**config.mk**
```make
export PLATFORM = ihp-sg13g2
export DESIGN_NAME = piradip_sysref_tracker
export DESIGN_NICKNAME = d
export VERILOG_FILES = /design/src/rtl/piradip_sysref_tracker.sv
export SDC_FILE = /design/constraint.sdc
export NUM_CORES = 1
export LEC_CHECK = 0
export BUFFER_PORTS_ARGS = -buffer_cell sg13g2_buf_1
export CAP_MARGIN = 20
export CORE_MARGIN = 20
export CORE_UTILIZATION = 57
export DETAILED_ROUTE_END_ITERATION = 12
export PLACE_DENSITY_LB_ADDON = 0.25
export SYNTH_ARGS = -nofsm -noshare
export SYNTH_HDL_FRONTEND = slang
export SYNTH_SLANG_ARGS = --single-unit
```
**constraint.sdc**
```tcl
create_clock -name adc_clk -period 2.3 [get_ports adc_clk]
set_input_delay 0.115 -clock adc_clk [delete_from_list [all_inputs] [get_ports adc_clk]]
set_output_delay 0.115 -clock adc_clk [all_outputs]
set_load 0.02 [all_outputs]
```
**src/rtl/piradip_sysref_tracker.sv**
```systemverilog
// SYSREF period tracker: detects synchronized SYSREF rising edges, qualifies
// the period over LOCK_COUNT consecutive intervals, then runs a free-running
// phase counter with a once-per-period sync_pulse. Supports armed phase
// re-alignment and counts loss-of-lock events (saturating).
module piradip_sysref_tracker #(
    parameter int PERIOD_W   = 16,
    parameter int LOCK_COUNT = 4,
    parameter int TOL        = 1
) (
    input  logic                adc_clk,
    input  logic                resetn,
    input  logic                sysref,
    input  logic                enable,
    input  logic                arm,
    output logic [PERIOD_W-1:0] period,
    output logic [PERIOD_W-1:0] phase,
    output logic                sync_pulse,
    output logic                locked,
    output logic                armed,
    output logic                aligned_pulse,
    output logic [7:0]          err_count,
    output logic [1:0]          state
);

    localparam int W1 = PERIOD_W + 1;
    localparam int MW = $clog2(LOCK_COUNT + 1);

    typedef enum logic [1:0] {
        IDLE    = 2'd0,
        ACQUIRE = 2'd1,
        LOCKED  = 2'd2
    } state_t;

    state_t              cur_state, next_state;
    logic                sysref_d;
    logic [PERIOD_W-1:0] icnt, icnt_n;
    logic                ref_valid, ref_valid_n;
    logic [PERIOD_W-1:0] cand, cand_n;
    logic [MW-1:0]       match, match_n;
    logic [PERIOD_W-1:0] period_n, phase_n;
    logic                sync_n, locked_n, armed_n, aligned_n;
    logic [7:0]          err_n;

    logic                rise;
    logic                icnt_sat;
    logic [W1-1:0]       icnt_x, cand_x, period_x, tol_x, lim_x;
    logic [W1-1:0]       diff_cand, diff_period;
    logic                in_tol_cand, in_tol_period;
    logic                loss;

    assign rise     = sysref & ~sysref_d;
    assign icnt_sat = &icnt;
    assign state    = cur_state;

    // Extended-width deviation measurements so period+TOL never wraps
    always_comb begin
        icnt_x      = {1'b0, icnt};
        cand_x      = {1'b0, cand};
        period_x    = {1'b0, period};
        tol_x       = W1'(TOL);
        lim_x       = period_x + tol_x;
        diff_cand   = (icnt_x >= cand_x)   ? (icnt_x - cand_x)   : (cand_x - icnt_x);
        diff_period = (icnt_x >= period_x) ? (icnt_x - period_x) : (period_x - icnt_x);
        in_tol_cand   = (diff_cand <= tol_x);
        in_tol_period = (diff_period <= tol_x);
    end

    // Next-state and next-output computation for the tracker
    always_comb begin
        next_state  = cur_state;
        icnt_n      = rise ? PERIOD_W'(1) : (icnt_sat ? icnt : icnt + PERIOD_W'(1));
        ref_valid_n = ref_valid;
        cand_n      = cand;
        match_n     = match;
        period_n    = period;
        phase_n     = phase;
        armed_n     = armed;
        aligned_n   = 1'b0;
        err_n       = err_count;
        loss        = 1'b0;

        if (!enable) begin
            next_state = IDLE;
            phase_n    = '0;
            armed_n    = 1'b0;
        end else begin
            case (cur_state)
                IDLE: begin
                    phase_n    = '0;
                    armed_n    = 1'b0;
                    next_state = ACQUIRE;
                end
                ACQUIRE: begin
                    phase_n = '0;
                    armed_n = 1'b0;
                    if (rise && ref_valid) begin
                        if (in_tol_cand && (match != '0)) begin
                            match_n = match + MW'(1);
                        end else begin
                            cand_n  = icnt;
                            match_n = MW'(1);
                        end
                        if (match_n == MW'(LOCK_COUNT)) begin
                            next_state = LOCKED;
                            period_n   = cand_n;
                            phase_n    = '0;
                        end
                    end
                end
                LOCKED: begin
                    phase_n = (({1'b0, phase} + W1'(1)) >= period_x) ? '0 : phase + PERIOD_W'(1);
                    loss    = rise ? !in_tol_period : (icnt_x >= lim_x);
                    if (loss) begin
                        next_state = ACQUIRE;
                        armed_n    = 1'b0;
                        match_n    = '0;
                        if (err_count != 8'hFF) begin
                            err_n = err_count + 8'd1;
                        end
                    end else begin
                        // An arm in the same cycle as the rise re-arms and defers capture
                        if (armed && rise && !arm) begin
                            phase_n   = '0;
                            aligned_n = 1'b1;
                            armed_n   = 1'b0;
                        end
                        if (arm) begin
                            armed_n = 1'b1;
                        end
                    end
                end
                default: begin
                    next_state = IDLE;
                    phase_n    = '0;
                    armed_n    = 1'b0;
                end
            endcase
        end

        if ((next_state == ACQUIRE) && (cur_state != ACQUIRE)) begin
            ref_valid_n = 1'b0;
            match_n     = '0;
        end else if (rise) begin
            ref_valid_n = 1'b1;
        end else if (icnt_sat) begin
            ref_valid_n = 1'b0;
        end

        locked_n = (next_state == LOCKED);
        sync_n   = (next_state == LOCKED) && (phase_n == '0);
    end

    // State and registered outputs
    always_ff @(posedge adc_clk or negedge resetn) begin
        if (!resetn) begin
            cur_state     <= IDLE;
            sysref_d      <= 1'b0;
            icnt          <= '0;
            ref_valid     <= 1'b0;
            cand          <= '0;
            match         <= '0;
            period        <= '0;
            phase         <= '0;
            sync_pulse    <= 1'b0;
            locked        <= 1'b0;
            armed         <= 1'b0;
            aligned_pulse <= 1'b0;
            err_count     <= '0;
        end else begin
            cur_state     <= next_state;
            sysref_d      <= sysref;
            icnt          <= icnt_n;
            ref_valid     <= ref_valid_n;
            cand          <= cand_n;
            match         <= match_n;
            period        <= period_n;
            phase         <= phase_n;
            sync_pulse    <= sync_n;
            locked        <= locked_n;
            armed         <= armed_n;
            aligned_pulse <= aligned_n;
            err_count     <= err_n;
        end
    end

endmodule

```
**ihp-sg13g2_excerpts/config.mk**
```make
# Excerpt of ihp-sg13g2/config.mk
# The design's config.mk overrides what is set with ?=.
export DONT_USE_CELLS += \
sg13g2_lgcp_1 \
sg13g2_sighold \
sg13g2_slgcp_1 \
sg13g2_dfrbp_2
export MIN_ROUTING_LAYER    ?= Metal2
export MAX_ROUTING_LAYER    ?= Metal5
```
**ihp-sg13g2_excerpts/tech.lef**
```lef
# Excerpt of ihp-sg13g2/lef/sg13g2_tech.lef
LAYER Metal2
  TYPE ROUTING ;
  DIRECTION VERTICAL ;
  PITCH 0.48 ;
  WIDTH 0.20 ;
END Metal2
LAYER Metal3
  TYPE ROUTING ;
  DIRECTION HORIZONTAL ;
  PITCH 0.42 ;
  WIDTH 0.20 ;
END Metal3
LAYER Metal4
  TYPE ROUTING ;
  DIRECTION VERTICAL ;
  PITCH 0.48 ;
  WIDTH 0.20 ;
END Metal4
LAYER Metal5
  TYPE ROUTING ;
  DIRECTION HORIZONTAL ;
  PITCH 0.42 ;
  WIDTH 0.20 ;
END Metal5
# Excerpt of ihp-sg13g2/lef/sg13g2_stdcell.lef
SITE CoreSite
  CLASS CORE ;
  SIZE 0.48 BY 3.78 ;
END CoreSite
```
**ihp-sg13g2_excerpts/setRC.tcl**
```tcl
# Excerpt of ihp-sg13g2/setRC.tcl
# Resistance in kohm and capacitance in pF, per um of wire. Final timing uses extracted values instead.
set_layer_rc -layer Metal2 -resistance 2.53519E-03 -capacitance 1.69121E-04
set_layer_rc -layer Metal3 -resistance 1.54329E-03 -capacitance 1.82832E-04
set_layer_rc -layer Metal4 -resistance 6.31424E-04 -capacitance 1.66454E-04
set_layer_rc -layer Metal5 -resistance 6.84051E-04 -capacitance 8.57431E-05
set_wire_rc -signal -resistance 2.07259E-03 -capacitance 1.73072E-04
set_wire_rc -clock -resistance 2.48603E-03 -capacitance 1.44812E-04
```
**ihp-sg13g2_excerpts/cells.lib**
```liberty
/* Parts of the Liberty data used for synthesis and timing (excerpt, values as in the source).
   Cells: for some kinds of gate, the type with the most total area after synthesis (run 1). Some
   cells of the worst setup path after synthesis (run 1) are included. Delay tables are given for
   some arcs of that path, cut to the rows and columns near its slews and loads. Of an arc's
   conditions, only those that set its delay on the path are kept. Other cells, attributes and
   tables are omitted. */
/* ihp-sg13g2/lib/sg13g2_stdcell_typ_1p20V_25C.lib */
library (sg13g2_stdcell_typ_1p20V_25C) {
  delay_model : table_lookup;
  capacitive_load_unit (1,pf);
  leakage_power_unit : "1pW";
  time_unit : "1ns";
  voltage_unit : "1V";
  input_threshold_pct_fall : 50;
  input_threshold_pct_rise : 50;
  nom_temperature : 25;
  nom_voltage : 1.2;
  output_threshold_pct_fall : 50;
  output_threshold_pct_rise : 50;
  slew_lower_threshold_pct_fall : 20;
  slew_lower_threshold_pct_rise : 20;
  slew_upper_threshold_pct_fall : 80;
  slew_upper_threshold_pct_rise : 80;
  operating_conditions (sg13g2_stdcell_typ_1p20V_25C) {
    process : 1;
    temperature : 25;
    voltage : 1.2;
  }
  lu_table_template (TIMING_DELAY_7x7ds1) {
    variable_1 : input_net_transition;
    variable_2 : total_output_net_capacitance;
  }
  cell (sg13g2_dfrbpq_1) {
    area : 48.9888;
    cell_leakage_power : 510.516;
    pin (Q) {
      direction : "output";
      function : "IQ";
      max_capacitance : 0.3;
      timing () {
        related_pin : "CLK";
        timing_sense : non_unate;
        timing_type : rising_edge;
        cell_rise (TIMING_DELAY_7x7ds1) {
          index_1 ("0.0186, 0.0966");
          index_2 ("0.001, 0.0234, 0.039");
          values ( \
            "0.156312, 0.221556, 0.264872", \
            "0.193883, 0.259702, 0.303134" \
          );
        }
      }
    }
    pin (CLK) {
      direction : "input";
      capacitance : 0.00276968;
    }
    pin (D) {
      direction : "input";
      capacitance : 0.00141962;
    }
    pin (RESET_B) {
      direction : "input";
      capacitance : 0.00508666;
    }
    ff (IQ,IQN) {
      clear : "RESET_B'";
      clocked_on : "CLK";
      next_state : "D";
    }
  }
  cell (sg13g2_mux2_1) {
    area : 18.144;
    pin (X) {
      direction : "output";
      function : "(!S*A0)+(S*A1)";
      max_capacitance : 0.3;
      timing () {
        related_pin : "S";
        timing_sense : negative_unate;
        timing_type : combinational;
        when : "(A0 * !A1)";
        cell_fall (TIMING_DELAY_7x7ds1) {
          index_1 ("0.0186, 0.0966, 0.174");
          index_2 ("0.001, 0.0234");
          values ( \
            "0.138607, 0.204684", \
            "0.171992, 0.237997", \
            "0.193266, 0.259153" \
          );
        }
      }
    }
    pin (A0) {
      direction : "input";
      capacitance : 0.00278055;
    }
    pin (A1) {
      direction : "input";
      capacitance : 0.00288461;
    }
    pin (S) {
      direction : "input";
      capacitance : 0.00505031;
    }
  }
  cell (sg13g2_nor2_1) {
    area : 7.2576;
    cell_leakage_power : 82.9235;
    pin (Y) {
      direction : "output";
      function : "!(A+B)";
      max_capacitance : 0.3;
    }
    pin (A) {
      direction : "input";
      capacitance : 0.00304068;
    }
    pin (B) {
      direction : "input";
      capacitance : 0.00291906;
    }
  }
  cell (sg13g2_o21ai_1) {
    area : 9.072;
    cell_leakage_power : 126.64;
    pin (Y) {
      direction : "output";
      function : "!((A1+A2)*B1)";
      max_capacitance : 0.3;
      timing () {
        related_pin : "A2";
        timing_sense : negative_unate;
        timing_type : combinational;
        cell_fall (TIMING_DELAY_7x7ds1) {
          index_1 ("0.174, 0.3294");
          index_2 ("0.001, 0.0234");
          values ( \
            "0.0752713, 0.197652", \
            "0.0903018, 0.244209" \
          );
        }
      }
    }
    pin (A1) {
      direction : "input";
      capacitance : 0.00337155;
    }
    pin (A2) {
      direction : "input";
      capacitance : 0.0033406;
    }
    pin (B1) {
      direction : "input";
      capacitance : 0.00320963;
    }
  }
  cell (sg13g2_xnor2_1) {
    area : 14.5152;
    cell_leakage_power : 194.767;
    pin (Y) {
      direction : "output";
      function : "!(A^B)";
      max_capacitance : 0.3;
    }
    pin (A) {
      direction : "input";
      capacitance : 0.00562179;
    }
    pin (B) {
      direction : "input";
      capacitance : 0.00508831;
    }
  }
  cell (sg13g2_xor2_1) {
    area : 14.5152;
    pin (X) {
      direction : "output";
      function : "(A^B)";
      max_capacitance : 0.3;
      timing () {
        related_pin : "B";
        timing_sense : positive_unate;
        timing_type : combinational;
        when : "!A";
        cell_fall (TIMING_DELAY_7x7ds1) {
          index_1 ("0.0186, 0.0966");
          index_2 ("0.001, 0.0234");
          values ( \
            "0.0809645, 0.141876", \
            "0.112178, 0.174534" \
          );
        }
      }
    }
    pin (A) {
      direction : "input";
      capacitance : 0.00574527;
    }
    pin (B) {
      direction : "input";
      capacitance : 0.00513561;
    }
  }
}
```
# Yosys cells after proc, flatten, opt, wreduce, memory -nomap -nowiden
# Index checks and enable logic that the tools add are counted.
dict set report totals {
  mem_bits_ro 0
  n_memories 0
  input_bits 5
  word_cells 98
  regBits 83
  out_inout_bits 46
  latchBits 0
  ramBits 0
}
dict set report op_classes {
  n_addsub 10
  n_lt_le_gt_ge 6
  mux 37
  div 0
  multipliers 0
  shift 0
  eq_ne 11
  n_bitwise 2
  reduce_logical 19
}
# cell n
set op_table {}
lappend op_table {{two-way mux 16 bit} 8}
lappend op_table {{subtractor 16 x 16 -> 17 bit} 4}
lappend op_table {{adder 16 x 1 -> 17 bit, second input constant} 2}
lappend op_table {{<= comparator 17 x 1 -> 1 bit, second input constant} 2}
lappend op_table {{two-way mux 17 bit} 2}
lappend op_table {{adder 16 x 1 -> 16 bit, second input constant} 2}
lappend op_table {{>= comparator 16 bit} 2}
lappend op_table {{two-way mux 3 bit} 8}
lappend op_table {{>= comparator 16 x 17 -> 1 bit} 1}
lappend op_table {{>= comparator 17 x 16 -> 1 bit} 1}
lappend op_table {{logical NOT 16 bit} 1}
lappend op_table {{AND reduction 16 bit} 1}
lappend op_table {{two-way mux 1 bit} 13}
lappend op_table {{AND reduction 4 bit} 3}
lappend op_table {{nonzero test 3 bit} 3}
lappend op_table {{adder 8 x 1 -> 8 bit, second input constant} 1}
lappend op_table {{two-way mux 2 bit} 4}
lappend op_table {{!= test 8 bit, second input constant} 1}
lappend op_table {{logical AND 1 bit} 6}
lappend op_table {{!= test 3 bit, second input constant} 2}
lappend op_table {{case mux 2 bit (3 select lines)} 1}
lappend op_table {{case mux 3 bit (2 select lines)} 1}
lappend op_table {{!= test 5 bit, second input constant} 1}
lappend op_table {{== test 2 x 1 -> 1 bit, second input constant} 2}
lappend op_table {{11 further kinds} 13}

# Longest topological paths before layout
# Gate-level depths: netlist (run 1).
dict set report logic_depth {
  depth_word 17
  ltp_mapped 19
  mapped_depth_nobuf 13
}

# Worst setup path before layout (run 1)
# No wires, ideal clock.
dict set report synth_timing {
  path_type {register to register}
  start {register cand[6]}
  end {register cand[12]}
  path_slack_ps -212
  setup_ps 122
  required_time_ps 2178
  synth_period_minus_slack_ps 2512
  arrival_ps 2390
  path_stages_with_launch 19
  n_path_buf 5
  path_cell_list {dfrbpq_1 > buf_8 > nand2b_2 > buf_4 > a221oi_1 > o21ai_1 > a21o_2 > nor3_2 > a21o_2 > buf_8 > mux2_1 > xor2_1 > nor4_2 > nand4_1 > nor4_2 > nand2b_2 > buf_8 > buf_16 > mux2_1}
}
dict set report synth_via {
  elab_chain_len 5
  elab_cells_between_ends 7
  classes_between {add/sub (2); order compare (2); mux (2); reduce/logical (1)}
}
# item line_no
set synth_rtl {}
lappend synth_rtl {{start: declaration} 38} ;# logic [PERIOD_W-1:0] cand, cand_n;
lappend synth_rtl {{start signal: assignment} 174} ;# cand <= cand_n;
lappend synth_rtl {{subtractor 16 x 16 -> 17 bit / >= comparator 16 bit (equally long branches)} 62} ;# diff_cand = (icnt_x >= cand_x) ? (icnt_x - cand_x) : (cand_x - icnt_x);
lappend synth_rtl {{two-way mux 17 bit (*)} 62}
lappend synth_rtl {{<= comparator 17 x 1 -> 1 bit (*)} 64} ;# in_tol_cand = (diff_cand <= tol_x);
lappend synth_rtl {{logical AND 1 bit (*)} 97} ;# if (in_tol_cand && (match != '0)) begin
lappend synth_rtl {{two-way mux 16 bit (*)} 97}
# Every way passes the cells marked *; elsewhere a longest branch is shown, timed or not.
# A chain may end at the register's enable or synchronous reset.

# Worst setup path after layout (run 1)
dict set report layout_timing {
  start {register icnt[6]}
  end {register cand[7]}
}
dict set report layout_via {
  elab_chain_len 5
  elab_cells_between_ends 7
  classes_between {add/sub (2); order compare (2); mux (2); reduce/logical (1)}
}
# item line_no
set layout_rtl {}
lappend layout_rtl {{start: declaration} 36} ;# logic [PERIOD_W-1:0] icnt, icnt_n;
lappend layout_rtl {{start signal: assignment} 172} ;# icnt <= icnt_n;
lappend layout_rtl {{subtractor 16 x 16 -> 17 bit / >= comparator 16 bit (equally long branches)} 62}
lappend layout_rtl {{two-way mux 17 bit (*)} 62}
lappend layout_rtl {{<= comparator 17 x 1 -> 1 bit (*)} 64}
lappend layout_rtl {{logical AND 1 bit (*)} 97}
lappend layout_rtl {{two-way mux 16 bit (*)} 97}
# Marks and branches as above.

# Use of the excerpt's cells after synthesis (run 1)
# lib_cell n total_area_um2
set synth_cells_by_type {}
lappend synth_cells_by_type {dfrbpq_1 82 4017.1}
lappend synth_cells_by_type {o21ai_1 106 961.6}
lappend synth_cells_by_type {nor2_1 129 936.2}
lappend synth_cells_by_type {xnor2_1 63 914.5}
lappend synth_cells_by_type {mux2_1 41 743.9}
lappend synth_cells_by_type {xor2_1 24 348.4}
lappend synth_cells_by_type {{other types (32)} 692 6988.2}
lappend synth_cells_by_type {{all cells} 1137 14909.8}

# Worst setup path after synthesis (run 1), arc by arc
# No wires, ideal clock.
dict set report synth_path_start {
  path_type {register to register}
  launch_clk_at_ns 0.0000
}
# lib_cell pins edges input_transition_ns load_cap_pF cell_delay_ns
set synth_path_arcs {}
lappend synth_path_arcs {dfrbpq_1 {CLK to Q} {rise to rise} 0.0000 0.0087 0.1698}
lappend synth_path_arcs {buf_8 {A to X} {rise to rise} 0.0467 0.0221 0.0778}
lappend synth_path_arcs {nand2b_2 {B to Y} {rise to fall} 0.0258 0.0036 0.0352}
lappend synth_path_arcs {buf_4 {A to X} {fall to fall} 0.0278 0.0203 0.0803}
lappend synth_path_arcs {a221oi_1 {B1 to Y} {fall to rise} 0.0307 0.0152 0.2273}
lappend synth_path_arcs {o21ai_1 {A2 to Y} {rise to fall} 0.2565 0.0060 0.1146}
lappend synth_path_arcs {a21o_2 {A1 to X} {fall to fall} 0.0746 0.0089 0.1514}
lappend synth_path_arcs {nor3_2 {A to Y} {fall to rise} 0.0397 0.0029 0.0852}
lappend synth_path_arcs {a21o_2 {A2 to X} {rise to rise} 0.0640 0.0087 0.1230}
lappend synth_path_arcs {buf_8 {A to X} {rise to rise} 0.0378 0.0525 0.0854}
lappend synth_path_arcs {mux2_1 {S to X} {rise to fall} 0.0400 0.0080 0.1683}
lappend synth_path_arcs {xor2_1 {B to X} {fall to fall} 0.0499 0.0057 0.1065}
lappend synth_path_arcs {nor4_2 {B to Y} {fall to rise} 0.0649 0.0031 0.1342}
lappend synth_path_arcs {nand4_1 {D to Y} {rise to fall} 0.0928 0.0175 0.2407}
lappend synth_path_arcs {nor4_2 {A to Y} {fall to rise} 0.2238 0.0022 0.1682}
lappend synth_path_arcs {nand2b_2 {A_N to Y} {rise to rise} 0.0969 0.0087 0.1190}
lappend synth_path_arcs {buf_8 {A to X} {rise to rise} 0.0380 0.0479 0.0837}
lappend synth_path_arcs {buf_16 {A to X} {rise to rise} 0.0378 0.0510 0.0752}
lappend synth_path_arcs {mux2_1 {S to X} {rise to fall} 0.0274 0.0014 0.1436}
dict set report synth_capture {
  arrival_ns 2.3895
  required_time_ns 2.1777
  path_slack_ns -0.2118
}

==> results of run 1 <==
==> worst min-delay path by stage <==
stage                      start  endpoint  slack, ps  cells past startpoint
final                     resetn  cand[13]        130                      1
after detailed placement  sysref  sysref_d        230                      1
after floorplan           sysref  sysref_d        150                      0
after global placement    sysref  sysref_d        220                      1
after CTS                 resetn  cand[13]        120                      1
after global routing      resetn  cand[13]        130                      1
==> sequential cells by signal, indices dropped and copies added (netlist names) <==
register / cells
err_count: 8
phase: 16
sync_pulse: 1
sysref_d: 1
state: 2
match: 3
aligned_pulse: 1
armed: 1
ref_valid: 1
icnt: 16
period: 16
cand: 16
==> power breakdown <==
part           switching [mW]  total, mW  internal [mW]
clock                   0.517       1.58           1.06
sequential             0.0413       2.03           1.99
combinational            1.02       2.04           1.02
total                    1.58       5.64           4.06
==> worst max-delay path: stages, from the launching register on <==
cell and delay, ps:
dfrbpq_2 190, nand2b_2 110, a221oi_1 190, buf_2 140, nor4_2 40, a21o_2 150
nor3_2 100, a21o_2 150, buf_8 90, mux2_1 170, xor2_1 110, nor4_2 150
nand4_1 120, buf_4 120, buf_8 70, nor4_2 110, nand2b_2 170, buf_8 110
mux2_1 160
==> kinds of logic (layout without fill, tap and decap cells) <==
| kind of cell | Yosys count | after routing | synth area share (%) |
|---|---|---|---|
| AO/OA/AOI/OAI | 258 | 258 | 18.1 |
| XOR/XNOR | 87 | 87 | 8.47 |
| buffers and inverters | 150 | 589 | 10.3 |
| flip-flops | 82 | 82 | 26.9 |
| multiplexers | 41 | 41 | 4.99 |
| AND/OR/NAND/NOR | 519 | 519 | 31.3 |
==> routing by layer <==
| layer | track usage, % | wire (µm) |
|---|---|---|
| Metal4 | 0.785 | 2960 |
| Metal2 | 30.5 | 18800 |
| Metal3 | 17.4 | 15200 |
| Metal5 | 0 | 27 |
==> cells in the final DEF (no fill, tap or decap), drive strengths merged, types with 32 or more instances in the layout <==
| cell type | n |
|---|---|
| nor2b | 32 |
| a221oi | 35 |
| mux2 | 41 |
| inv | 69 |
| nand2 | 100 |
| dfrbpq | 82 |
| and2 | 33 |
| nor2 | 129 |
| o21ai | 106 |
| a21oi | 65 |
| nand4 | 38 |
| xnor2 | 63 |
| nor3 | 35 |
| buf | 518 |
| nand3 | 38 |
| nand2b | 44 |
==> area by class of cell <==
cell class	instances	area share, %
timing repair buffer	503	22.0
multi-input combinational	905	50.7
inverter	55	1.58
clock inverter	14	0.402
clock buffer	17	3.96
sequential	82	21.4
==> timing repair <==
action,CTS,global route
hold endpoints to repair,2,0
pin swaps,61,36
hold buffers,2,0
gates resized for setup,50,33
endpoints found under the setup margin,65,70
cloned,0,0
setup buffers,58,20
==> results.sh, run 1 <==
export IMPL_vias_per_cell=6.15
export IMPL_grt_pass1_wl_um=58200
export IMPL_die_h_um=202
export IMPL_wl_per_cell_um=23.5
export IMPL_final_cells=1576
export IMPL_drt_pass1_iter_count=5
export IMPL_die_area_um2=40700
export IMPL_grtUsageTotal_pct=11.8
export IMPL_routabilityCongestion=0.560
export IMPL_root_buffer="buf_8"
export IMPL_dp_cells=1470
export IMPL_area_growth_pct=27.0
export IMPL_io_buffers=50
export IMPL_start_util_pct=58.2
export IMPL_holdWs_ps=134
export IMPL_worst_r2r_startpoint="icnt[6]"
export IMPL_ys_seq_elements=82
export IMPL_violations="fanout limit, setup timing"
export IMPL_grt_pass1_vias=9281
export IMPL_pre_cts_ws_ps=-250
export IMPL_synth_area_per_cell_um2=13.1
export IMPL_drv_fanout=1
export IMPL_fp_dieW_um=202
export IMPL_finalSetupViolations=65
export IMPL_antenna_found_initial=0
export IMPL_cts_buffers=17
export IMPL_fillers=1196
export IMPL_post_dp_hpwl_um=28400
export IMPL_ys_warn_count=1
export IMPL_synth_main_ff_cell="dfrbpq_1"
export IMPL_grt_max_degree=17
export IMPL_cp_startpoint="icnt[6]"
export IMPL_antenna_cells=0
export IMPL_reg2reg_slack_ps=-280
export IMPL_vias=9695
export IMPL_end_kind="register"
export IMPL_power_density_nw_per_um2=298
export IMPL_critPathMaxFanout=8
export IMPL_p_leak_nw=540
export IMPL_place_area_um2=17100
export IMPL_hold_violations=0
export IMPL_fin_area_um2=18900
export IMPL_nets=1569
export IMPL_vdd_ir_drop_max_mv=11.0
export IMPL_worst_slack_ps=-275
export IMPL_ios=51
export IMPL_worst_ep_arrival_time_ps=2750
export IMPL_required_ps=2470
export IMPL_worst_setup_path_type="register to register"
export IMPL_final_core_util_pct=74.0
export IMPL_synth_top_cell_area_share_pct=26.9
export IMPL_fmax_ghz=0.388
export IMPL_rsz0062_at_grt="true"
export IMPL_finalPower_mw=5.64
export IMPL_coreArea_um2=25600
export IMPL_rows=42
export IMPL_layout_drive_gt1_share_pct=11.2
export IMPL_grt_overflow_total=0
export IMPL_drc=0
export IMPL_cts_sinks=82
export IMPL_cts_htree_levels=4
export IMPL_synth_commonest_cells="nor2_1, o21ai_1, nand2_1"
export IMPL_fin_crit_sh_pct=112
export IMPL_synth_distinct_cells=38
export IMPL_min_path_type="input pin to async pin"
export IMPL_rr_worst_depth=18
export IMPL_skew_ps=12.1
export IMPL_drv_slew=0
export IMPL_yosysTopAreaCell="dfrbpq_1"
export IMPL_synthCells=1137
export IMPL_routed_wl_um=37000
export IMPL_tapCellCount=0
export IMPL_synth_area_leaders="dfrbpq_1, o21ai_1, nor2_1"
export IMPL_cts_tree="done"
export IMPL_cap_viol_max_count=0
export IMPL_worstMarginPinSlew_ps=313
export IMPL_relSlewSlack_pct=87.5
export IMPL_clkSlewWorstSetupHoldPaths_ps=30
export IMPL_clock_path_buffers=2
export IMPL_insertion_delay_ps=300
export IMPL_synth_seq_area_share_pct=26.9
export IMPL_multiInputGateArea_um2=9610
export IMPL_yosysMostFrequentCell="nor2_1"
export IMPL_syn_num_nets=1142
export IMPL_finalSetupTns_ps=-14710
export IMPL_period_needed_ps=2580
export IMPL_postRouteAntennaNets=0
export IMPL_seqCellArea_um2=4050
export IMPL_r2r_end="cand[7]"
export IMPL_status="complete, but fails checks"
export IMPL_drtIter0Drc=725
export IMPL_syn_cell_area_um2=14900
export IMPL_start_kind="register"
export IMPL_critPathCapture="cand[7]"
No activity file was read; power rests on OpenSTA's default activity.
==> run 2, diff against run 1 <==
- ABC_AREA: default -> 1
==> results.sh, run 2 <==
export IMPL_violations="fanout limit, setup timing"
export IMPL_nets=1598
export IMPL_postRouteAntennaNets=0
export IMPL_synth_top_cell_area_share_pct=29.6
export IMPL_seqCellArea_um2=4040
export IMPL_p_clk_share_pct=26.1
export IMPL_layout_common_cells="buf_1, nand2_1, inv_1"
export IMPL_synth_distinct_cells=32
export IMPL_grt_pass1_wl_um=51200
export IMPL_pre_cts_ws_ps=-270
export IMPL_ys_warn_count=1
export IMPL_period_needed_ps=2540
export IMPL_die_area_um2=37800
export IMPL_worstMarginPinSlew_ps=297
export IMPL_yosysMostFrequentCell="nand2_1"
export IMPL_synth_seq_area_share_pct=29.6
export IMPL_antenna_cells=0
export IMPL_grtUsageTotal_pct=11.3
export IMPL_min_path_type="input pin to register"
export IMPL_worst_ep_arrival_time_ps=2720
export IMPL_synth_area_per_cell_um2=11.3
export IMPL_finalSetupViolations=64
export IMPL_grt_pass1_vias=8353
export IMPL_mostFrequentLayoutCell="buf_1"
export IMPL_p_leak_nw=466
export IMPL_wl_metal2_um=17500
export IMPL_required_ps=2480
export IMPL_critPathMaxFanout=6
export IMPL_grt_max_degree=17
export IMPL_p_sw_share_pct=30.9
export IMPL_grt_overflow_total=0
export IMPL_syn_num_nets=1210
export IMPL_clock_path_buffers=2
export IMPL_p_int_mw=4.09
export IMPL_routed_wl_um=33800
export IMPL_cts_sinks=82
export IMPL_tapCellCount=0
export IMPL_drv_fanout=1
export IMPL_vias_per_cell=5.71
export IMPL_syn_cell_area_um2=13600
export IMPL_antenna_found_initial=0
export IMPL_slowest_stage="dfrbpq_2"
export IMPL_min_from="enable"
export IMPL_finalSetupTns_ps=-7410
export IMPL_vdd_ir_drop_max_mv=5.73
export IMPL_worst_r2r_startpoint="icnt[4]"
export IMPL_drv_slew=0
export IMPL_drtIter0Drc=771
export IMPL_cts_htree_levels=4
export IMPL_wl_per_cell_um=21.0
export IMPL_power_density_nw_per_um2=334
export IMPL_worst_setup_path_type="register to register"
export IMPL_clkSlewWorstSetupHoldPaths_ps=30
export IMPL_fin_crit_sh_pct=111
export IMPL_path_common_cell="nand2_2"
export IMPL_crit_buf_inv=4
export IMPL_root_buffer="buf_8"
export IMPL_final_cells=1605
export IMPL_cp_startpoint="icnt[4]"
export IMPL_fp_dieW_um=194
export IMPL_io_buffers=50
export IMPL_insertion_delay_ps=300
export IMPL_drc=0
export IMPL_rows=40
export IMPL_final_core_util_pct=76.1
export IMPL_ios=51
export IMPL_routabilityCongestion=0.516
export IMPL_cpLargestDelayFamily="simple AND/OR/NAND/NOR gates"
export IMPL_coreArea_um2=23300
export IMPL_hold_violations=0
export IMPL_die_h_um=194
export IMPL_status="complete, but fails checks"
export IMPL_skew_ps=11.3
export IMPL_end_kind="register"
export IMPL_multiInputGateArea_um2=8200
export IMPL_post_dp_hpwl_um=26100
export IMPL_rsz0062_at_grt="true"
export IMPL_synth_area_leaders="dfrbpq_1, nand2_1, nor2_1"
export IMPL_area_growth_pct=30.5
export IMPL_relSlewSlack_pct=88.1
export IMPL_drt_pass1_iter_count=5
export IMPL_dp_cells=1533
export IMPL_ys_seq_elements=82
export IMPL_worst_path_largest_cell_delay_ps=250
export IMPL_wl_metal4_um=2800
export IMPL_start_util_pct=58.3
export IMPL_synth_commonest_cells="nand2_1, nor2_1, inv_1"
export IMPL_p_sw_mw=1.83
export IMPL_synth_main_ff_cell="dfrbpq_1"
export IMPL_cts_buffers=17
export IMPL_layout_drive_gt1_share_pct=18.1
export IMPL_vias=9165
export IMPL_yosysTopAreaCell="dfrbpq_1"
export IMPL_fillers=1103
export IMPL_wl_metal3_um=13400
export IMPL_synthCells=1205
export IMPL_fmax_ghz=0.393
export IMPL_pwr_share_comb_pct=37.6
export IMPL_worst_slack_ps=-243
export IMPL_cts_tree="done"
export IMPL_cap_viol_max_count=0
export IMPL_power_frac_seq_pct=36.3
export IMPL_start_kind="register"
-- run 2: cell count changes in the layout (fill, tap and decap cells not counted), moves of 34 or more --
cell	change
a21oi_1	+42
xnor2_1	-34
mux2_1	-41
nand2_2	+72
nor2_2	+54
inv_1	+100
buf_1	-82
nand2_1	+131
-- run 2: logic make-up (layout without fill, tap and decap cells) --
logic type | count (synthesis) | in the layout | synth area share, %
buffers and inverters | 227 | 627 | 13.4
xor gates and xnor gates | 39 | 39 | 4.16
and+or+nand+nor | 637 | 637 | 37.7
AOI/OAI and AO/OA | 220 | 220 | 15.2
DFF | 82 | 82 | 29.6
-- run 2: timing repair --
item	in CTS	in global routing
endpoints found under the setup margin	62	79
setup buffers	20	24
resized for setup	81	103
hold endpoints to repair	2	0
hold buffers	2	0
pin swaps	26	60
gates cloned	0	0
-- run 2: metrics by stage --
| stage | instance area [µm²] | total power [mW] | hold WS (ps) |
|---|---|---|---|
| 6_report | 17700 | 5.92 | 138 |
| 5_1_grt | 17700 | 6.22 | 117 |
| 2_1_floorplan | 13600 | 3.42 | 147 |
| 3_3_place_gp | 15800 | 4.00 | 212 |
| 3_5_place_dp | 15800 | 4.04 | 215 |
| 4_1_cts | 17100 | 5.76 | 115 |
-- run 2: worst register-to-register path, delay by kind of cell (launching register included) --
family	cells	stage delay, ps
XOR/XNOR	2	220
flip-flops	1	250
AND/OR/NAND/NOR	24	1550
buffers and inverters	4	400
-- run 2: routing by layer --
metal	GRT usage, %	vias up	share of wire [%]
Metal3	16.6	421	40
Metal1	-	4645	-
Metal4	0.303	8	8.3
Metal5	0	-	0.24
Metal2	29.7	4091	52
-- run 2: cell type report --
cell class,instances,area share [%]
clock buffer,17,4.23
clock inverter,14,0.430
inverter,186,6.44
timing repair buffer,410,19.9
multi-input combinational,896,46.2
sequential,82,22.8
-- run 2: worst paths after layout --
path                           endpoint  slack [ps]  depth (start not counted)
setup / recovery             sync_pulse        -240                         30
hold / removal                 state[0]         140                          5
setup reg to reg             sync_pulse        -240                         30
hold reg to reg            err_count[4]         290                          1
max in group asynchronous      phase[2]        1500                          4
min in group asynchronous      cand[10]         190                          1
-- run 2: power by group through the flow --
stage | Sequential [mW] | Clock (mW) | Combinational [mW]
6_report | 2.15 | 1.55 | 2.23
3_5_place_dp | 2.15 | 0 | 1.89
3_3_place_gp | 2.15 | 0 | 1.85
5_1_grt | 2.16 | 1.62 | 2.44
4_1_cts | 2.14 | 1.56 | 2.06
2_1_floorplan | 2.14 | 0 | 1.27
==> run 3, diff against run 2 <==
--- a/config.mk
+++ b/config.mk
@@ -9,4 +9,5 @@
 export BUFFER_PORTS_ARGS = -buffer_cell sg13g2_buf_1
 export CAP_MARGIN = 20
+export CORE_ASPECT_RATIO = 0.7
 export CORE_MARGIN = 20
 export CORE_UTILIZATION = 57
==> constraint.sdc (replaced) <==
create_clock -name adc_clk -period 2.3 [get_ports adc_clk]
set_input_delay 0.23 -clock adc_clk [delete_from_list [all_inputs] [get_ports adc_clk]]
set_output_delay 0.23 -clock adc_clk [all_outputs]
set_load 0.02 [all_outputs]
==> results.sh, run 3 (synthesis results as in run 2) <==
export IMPL_tapCellCount=0
export IMPL_finalPower_mw=6.01
export IMPL_fillers=1150
export IMPL_p_int_mw=4.11
export IMPL_wl_per_cell_um=21.0
export IMPL_power_density_nw_per_um2=338
export IMPL_vdd_ir_drop_max_mv=6.75
export IMPL_worst_slack_ps=-351
export IMPL_hold_violations=0
export IMPL_power_frac_seq_pct=35.7
export IMPL_period_needed_ps=2650
export IMPL_slowest_stage="dfrbpq_2"
export IMPL_layout_drive_gt1_share_pct=12.3
export IMPL_rr_worst_depth=29
export IMPL_worst_setup_path_type="register to register"
export IMPL_drv_fanout=1
export IMPL_start_util_pct=59.1
export IMPL_cts_sinks=82
export IMPL_p_leak_nw=431
export IMPL_finalSetupViolations=65
export IMPL_min_path_type="input pin to register"
export IMPL_fin_crit_sh_pct=115
export IMPL_die_area_um2=38000
export IMPL_drtIter0Drc=605
export IMPL_relSlewSlack_pct=87.3
export IMPL_postRouteAntennaNets=0
export IMPL_grtUsageTotal_pct=12.4
export IMPL_worst_path_largest_cell_delay_ps=210
export IMPL_min_from="sysref"
export IMPL_required_ps=2460
export IMPL_clkSlewWorstSetupHoldPaths_ps=30
export IMPL_p_sw_share_pct=31.6
export IMPL_cts_buffers=17
export IMPL_io_buffers=50
export IMPL_routed_wl_um=35000
export IMPL_drt_pass1_iter_count=5
export IMPL_rows=33
export IMPL_min_path_cells=1
export IMPL_fp_dieW_um=225
export IMPL_grt_pass1_vias=9114
export IMPL_status="complete, but fails checks"
export IMPL_grt_max_degree=17
export IMPL_insertion_delay_ps=300
export IMPL_critPathMaxFanout=7
export IMPL_final_cells=1667
export IMPL_nets=1659
export IMPL_violations="fanout limit, setup timing"
export IMPL_grt_overflow_total=0
export IMPL_dp_cells=1601
export IMPL_drv_slew=0
export IMPL_die_h_um=169
export IMPL_fmax_ghz=0.377
export IMPL_worstMarginPinSlew_ps=319
export IMPL_reg2reg_slack_ps=-350
export IMPL_grt_pass1_wl_um=56200
export IMPL_root_buffer="buf_8"
export IMPL_layout_common_cells="buf_1, nand2_1, inv_1"
export IMPL_start_kind="register"
export IMPL_rsz0062_at_grt="true"
export IMPL_r2r_end="cand[8]"
export IMPL_path_common_cell="nand2_2"
export IMPL_clock_path_buffers=2
export IMPL_pre_cts_ws_ps=-484
export IMPL_p_clk_share_pct=26.3
export IMPL_worst_ep_arrival_time_ps=2810
export IMPL_pwr_share_comb_pct=37.9
export IMPL_antenna_cells=0
export IMPL_mostFrequentLayoutCell="buf_1"
export IMPL_hold_path_end="sysref_d"
export IMPL_post_dp_hpwl_um=28100
export IMPL_coreArea_um2=23000
export IMPL_skew_ps=14.4
export IMPL_worst_r2r_startpoint="icnt[3]"
export IMPL_vias=9248
export IMPL_p_sw_mw=1.90
export IMPL_routabilityCongestion=0.531
export IMPL_end_kind="register"
export IMPL_drc=0
export IMPL_cts_tree="done"
export IMPL_cap_viol_max_count=0
export IMPL_cts_htree_levels=4
export IMPL_area_growth_pct=30.6
export IMPL_antenna_found_initial=0
export IMPL_vias_per_cell=5.55
export IMPL_finalSetupTns_ps=-15170
export IMPL_ios=51
export IMPL_cts_hold_fix_buffers=0
-- run 3: changes by cell type in the layout (fill, tap and decap cells not counted), moves of 4 or more --
cell / before / now
buf_2: 32 / 22
nand2_1: 216 / 242
buf_8: 18 / 13
nand2_2: 87 / 61
inv_2: 21 / 17
nor2_2: 64 / 31
a21oi_1: 97 / 107
buf_1: 348 / 428
nor2_1: 136 / 169
a21oi_2: 13 / 3
-- run 3: area by class of cell --
cell class / count / area, µm² / share of cell area [%]
timing repair buffer: 471 / 3790 / 21.3
clock buffer: 18 / 757 / 4.26
multi-input combinational: 896 / 7950 / 44.8
clock inverter: 14 / 76.2 / 0.429
inverter: 186 / 1150 / 6.49
sequential: 82 / 4040 / 22.7
-- run 3: metrics by stage --
stage / hold slack [ps] / util, % / cell area (µm²)
floorplan: 262 / - / 13600
global placement: 280 / 70.6 / 16200
detailed placement: 289 / 70.6 / 16200
CTS: 11.6 / 76.2 / 17500
global route: 10.4 / 77.2 / 17800
finish: 27.5 / 77.2 / 17800
-- run 3: metal layers --
layer   wire [µm]  up-vias  track usage [%]
Metal2      16600     4133             29.0
Metal4       1790       10            0.457
Metal3      16500      339             20.9
Metal1          -     4766                -
Metal5        141        -                0
-- run 3: worst max-delay path by stage --
stage / from / end / slack [ps] / depth (start not counted)
after detailed placement: icnt[4] / sync_pulse / -480 / 30
after global routing: icnt[3] / cand[13] / -530 / 29
after global placement: icnt[4] / cand[14] / -370 / 27
after CTS: icnt[1] / cand[8] / -240 / 27
after floorplan: period[1] / err_count[4] / -40 / 25
final: icnt[3] / cand[8] / -350 / 29
-- run 3: worst max-delay path: cells and delay by family, from the launching register on --
| kind | cells | cell delay (ps) |
|---|---|---|
| AO/OA/AOI/OAI | 3 | 400 |
| buffers and inverters | 6 | 440 |
| flip-flops | 1 | 210 |
| AND/OR/NAND/NOR | 20 | 1470 |
-- run 3: power by group through the flow --
stage / Sequential (mW) / Combinational (mW) / Clock (mW)
2_1_floorplan: 2.14 / 1.27 / 0
3_3_place_gp: 2.15 / 1.94 / 0
3_5_place_dp: 2.15 / 1.99 / 0
4_1_cts: 2.14 / 2.13 / 1.59
5_1_grt: 2.15 / 2.51 / 1.64
6_report: 2.15 / 2.28 / 1.58
-- run 3: timing repair --
item / CTS / global route
gates resized for setup: 49 / 37
setup endpoints to repair: 65 / 76
pin swaps: 20 / 29
setup buffers: 25 / 12
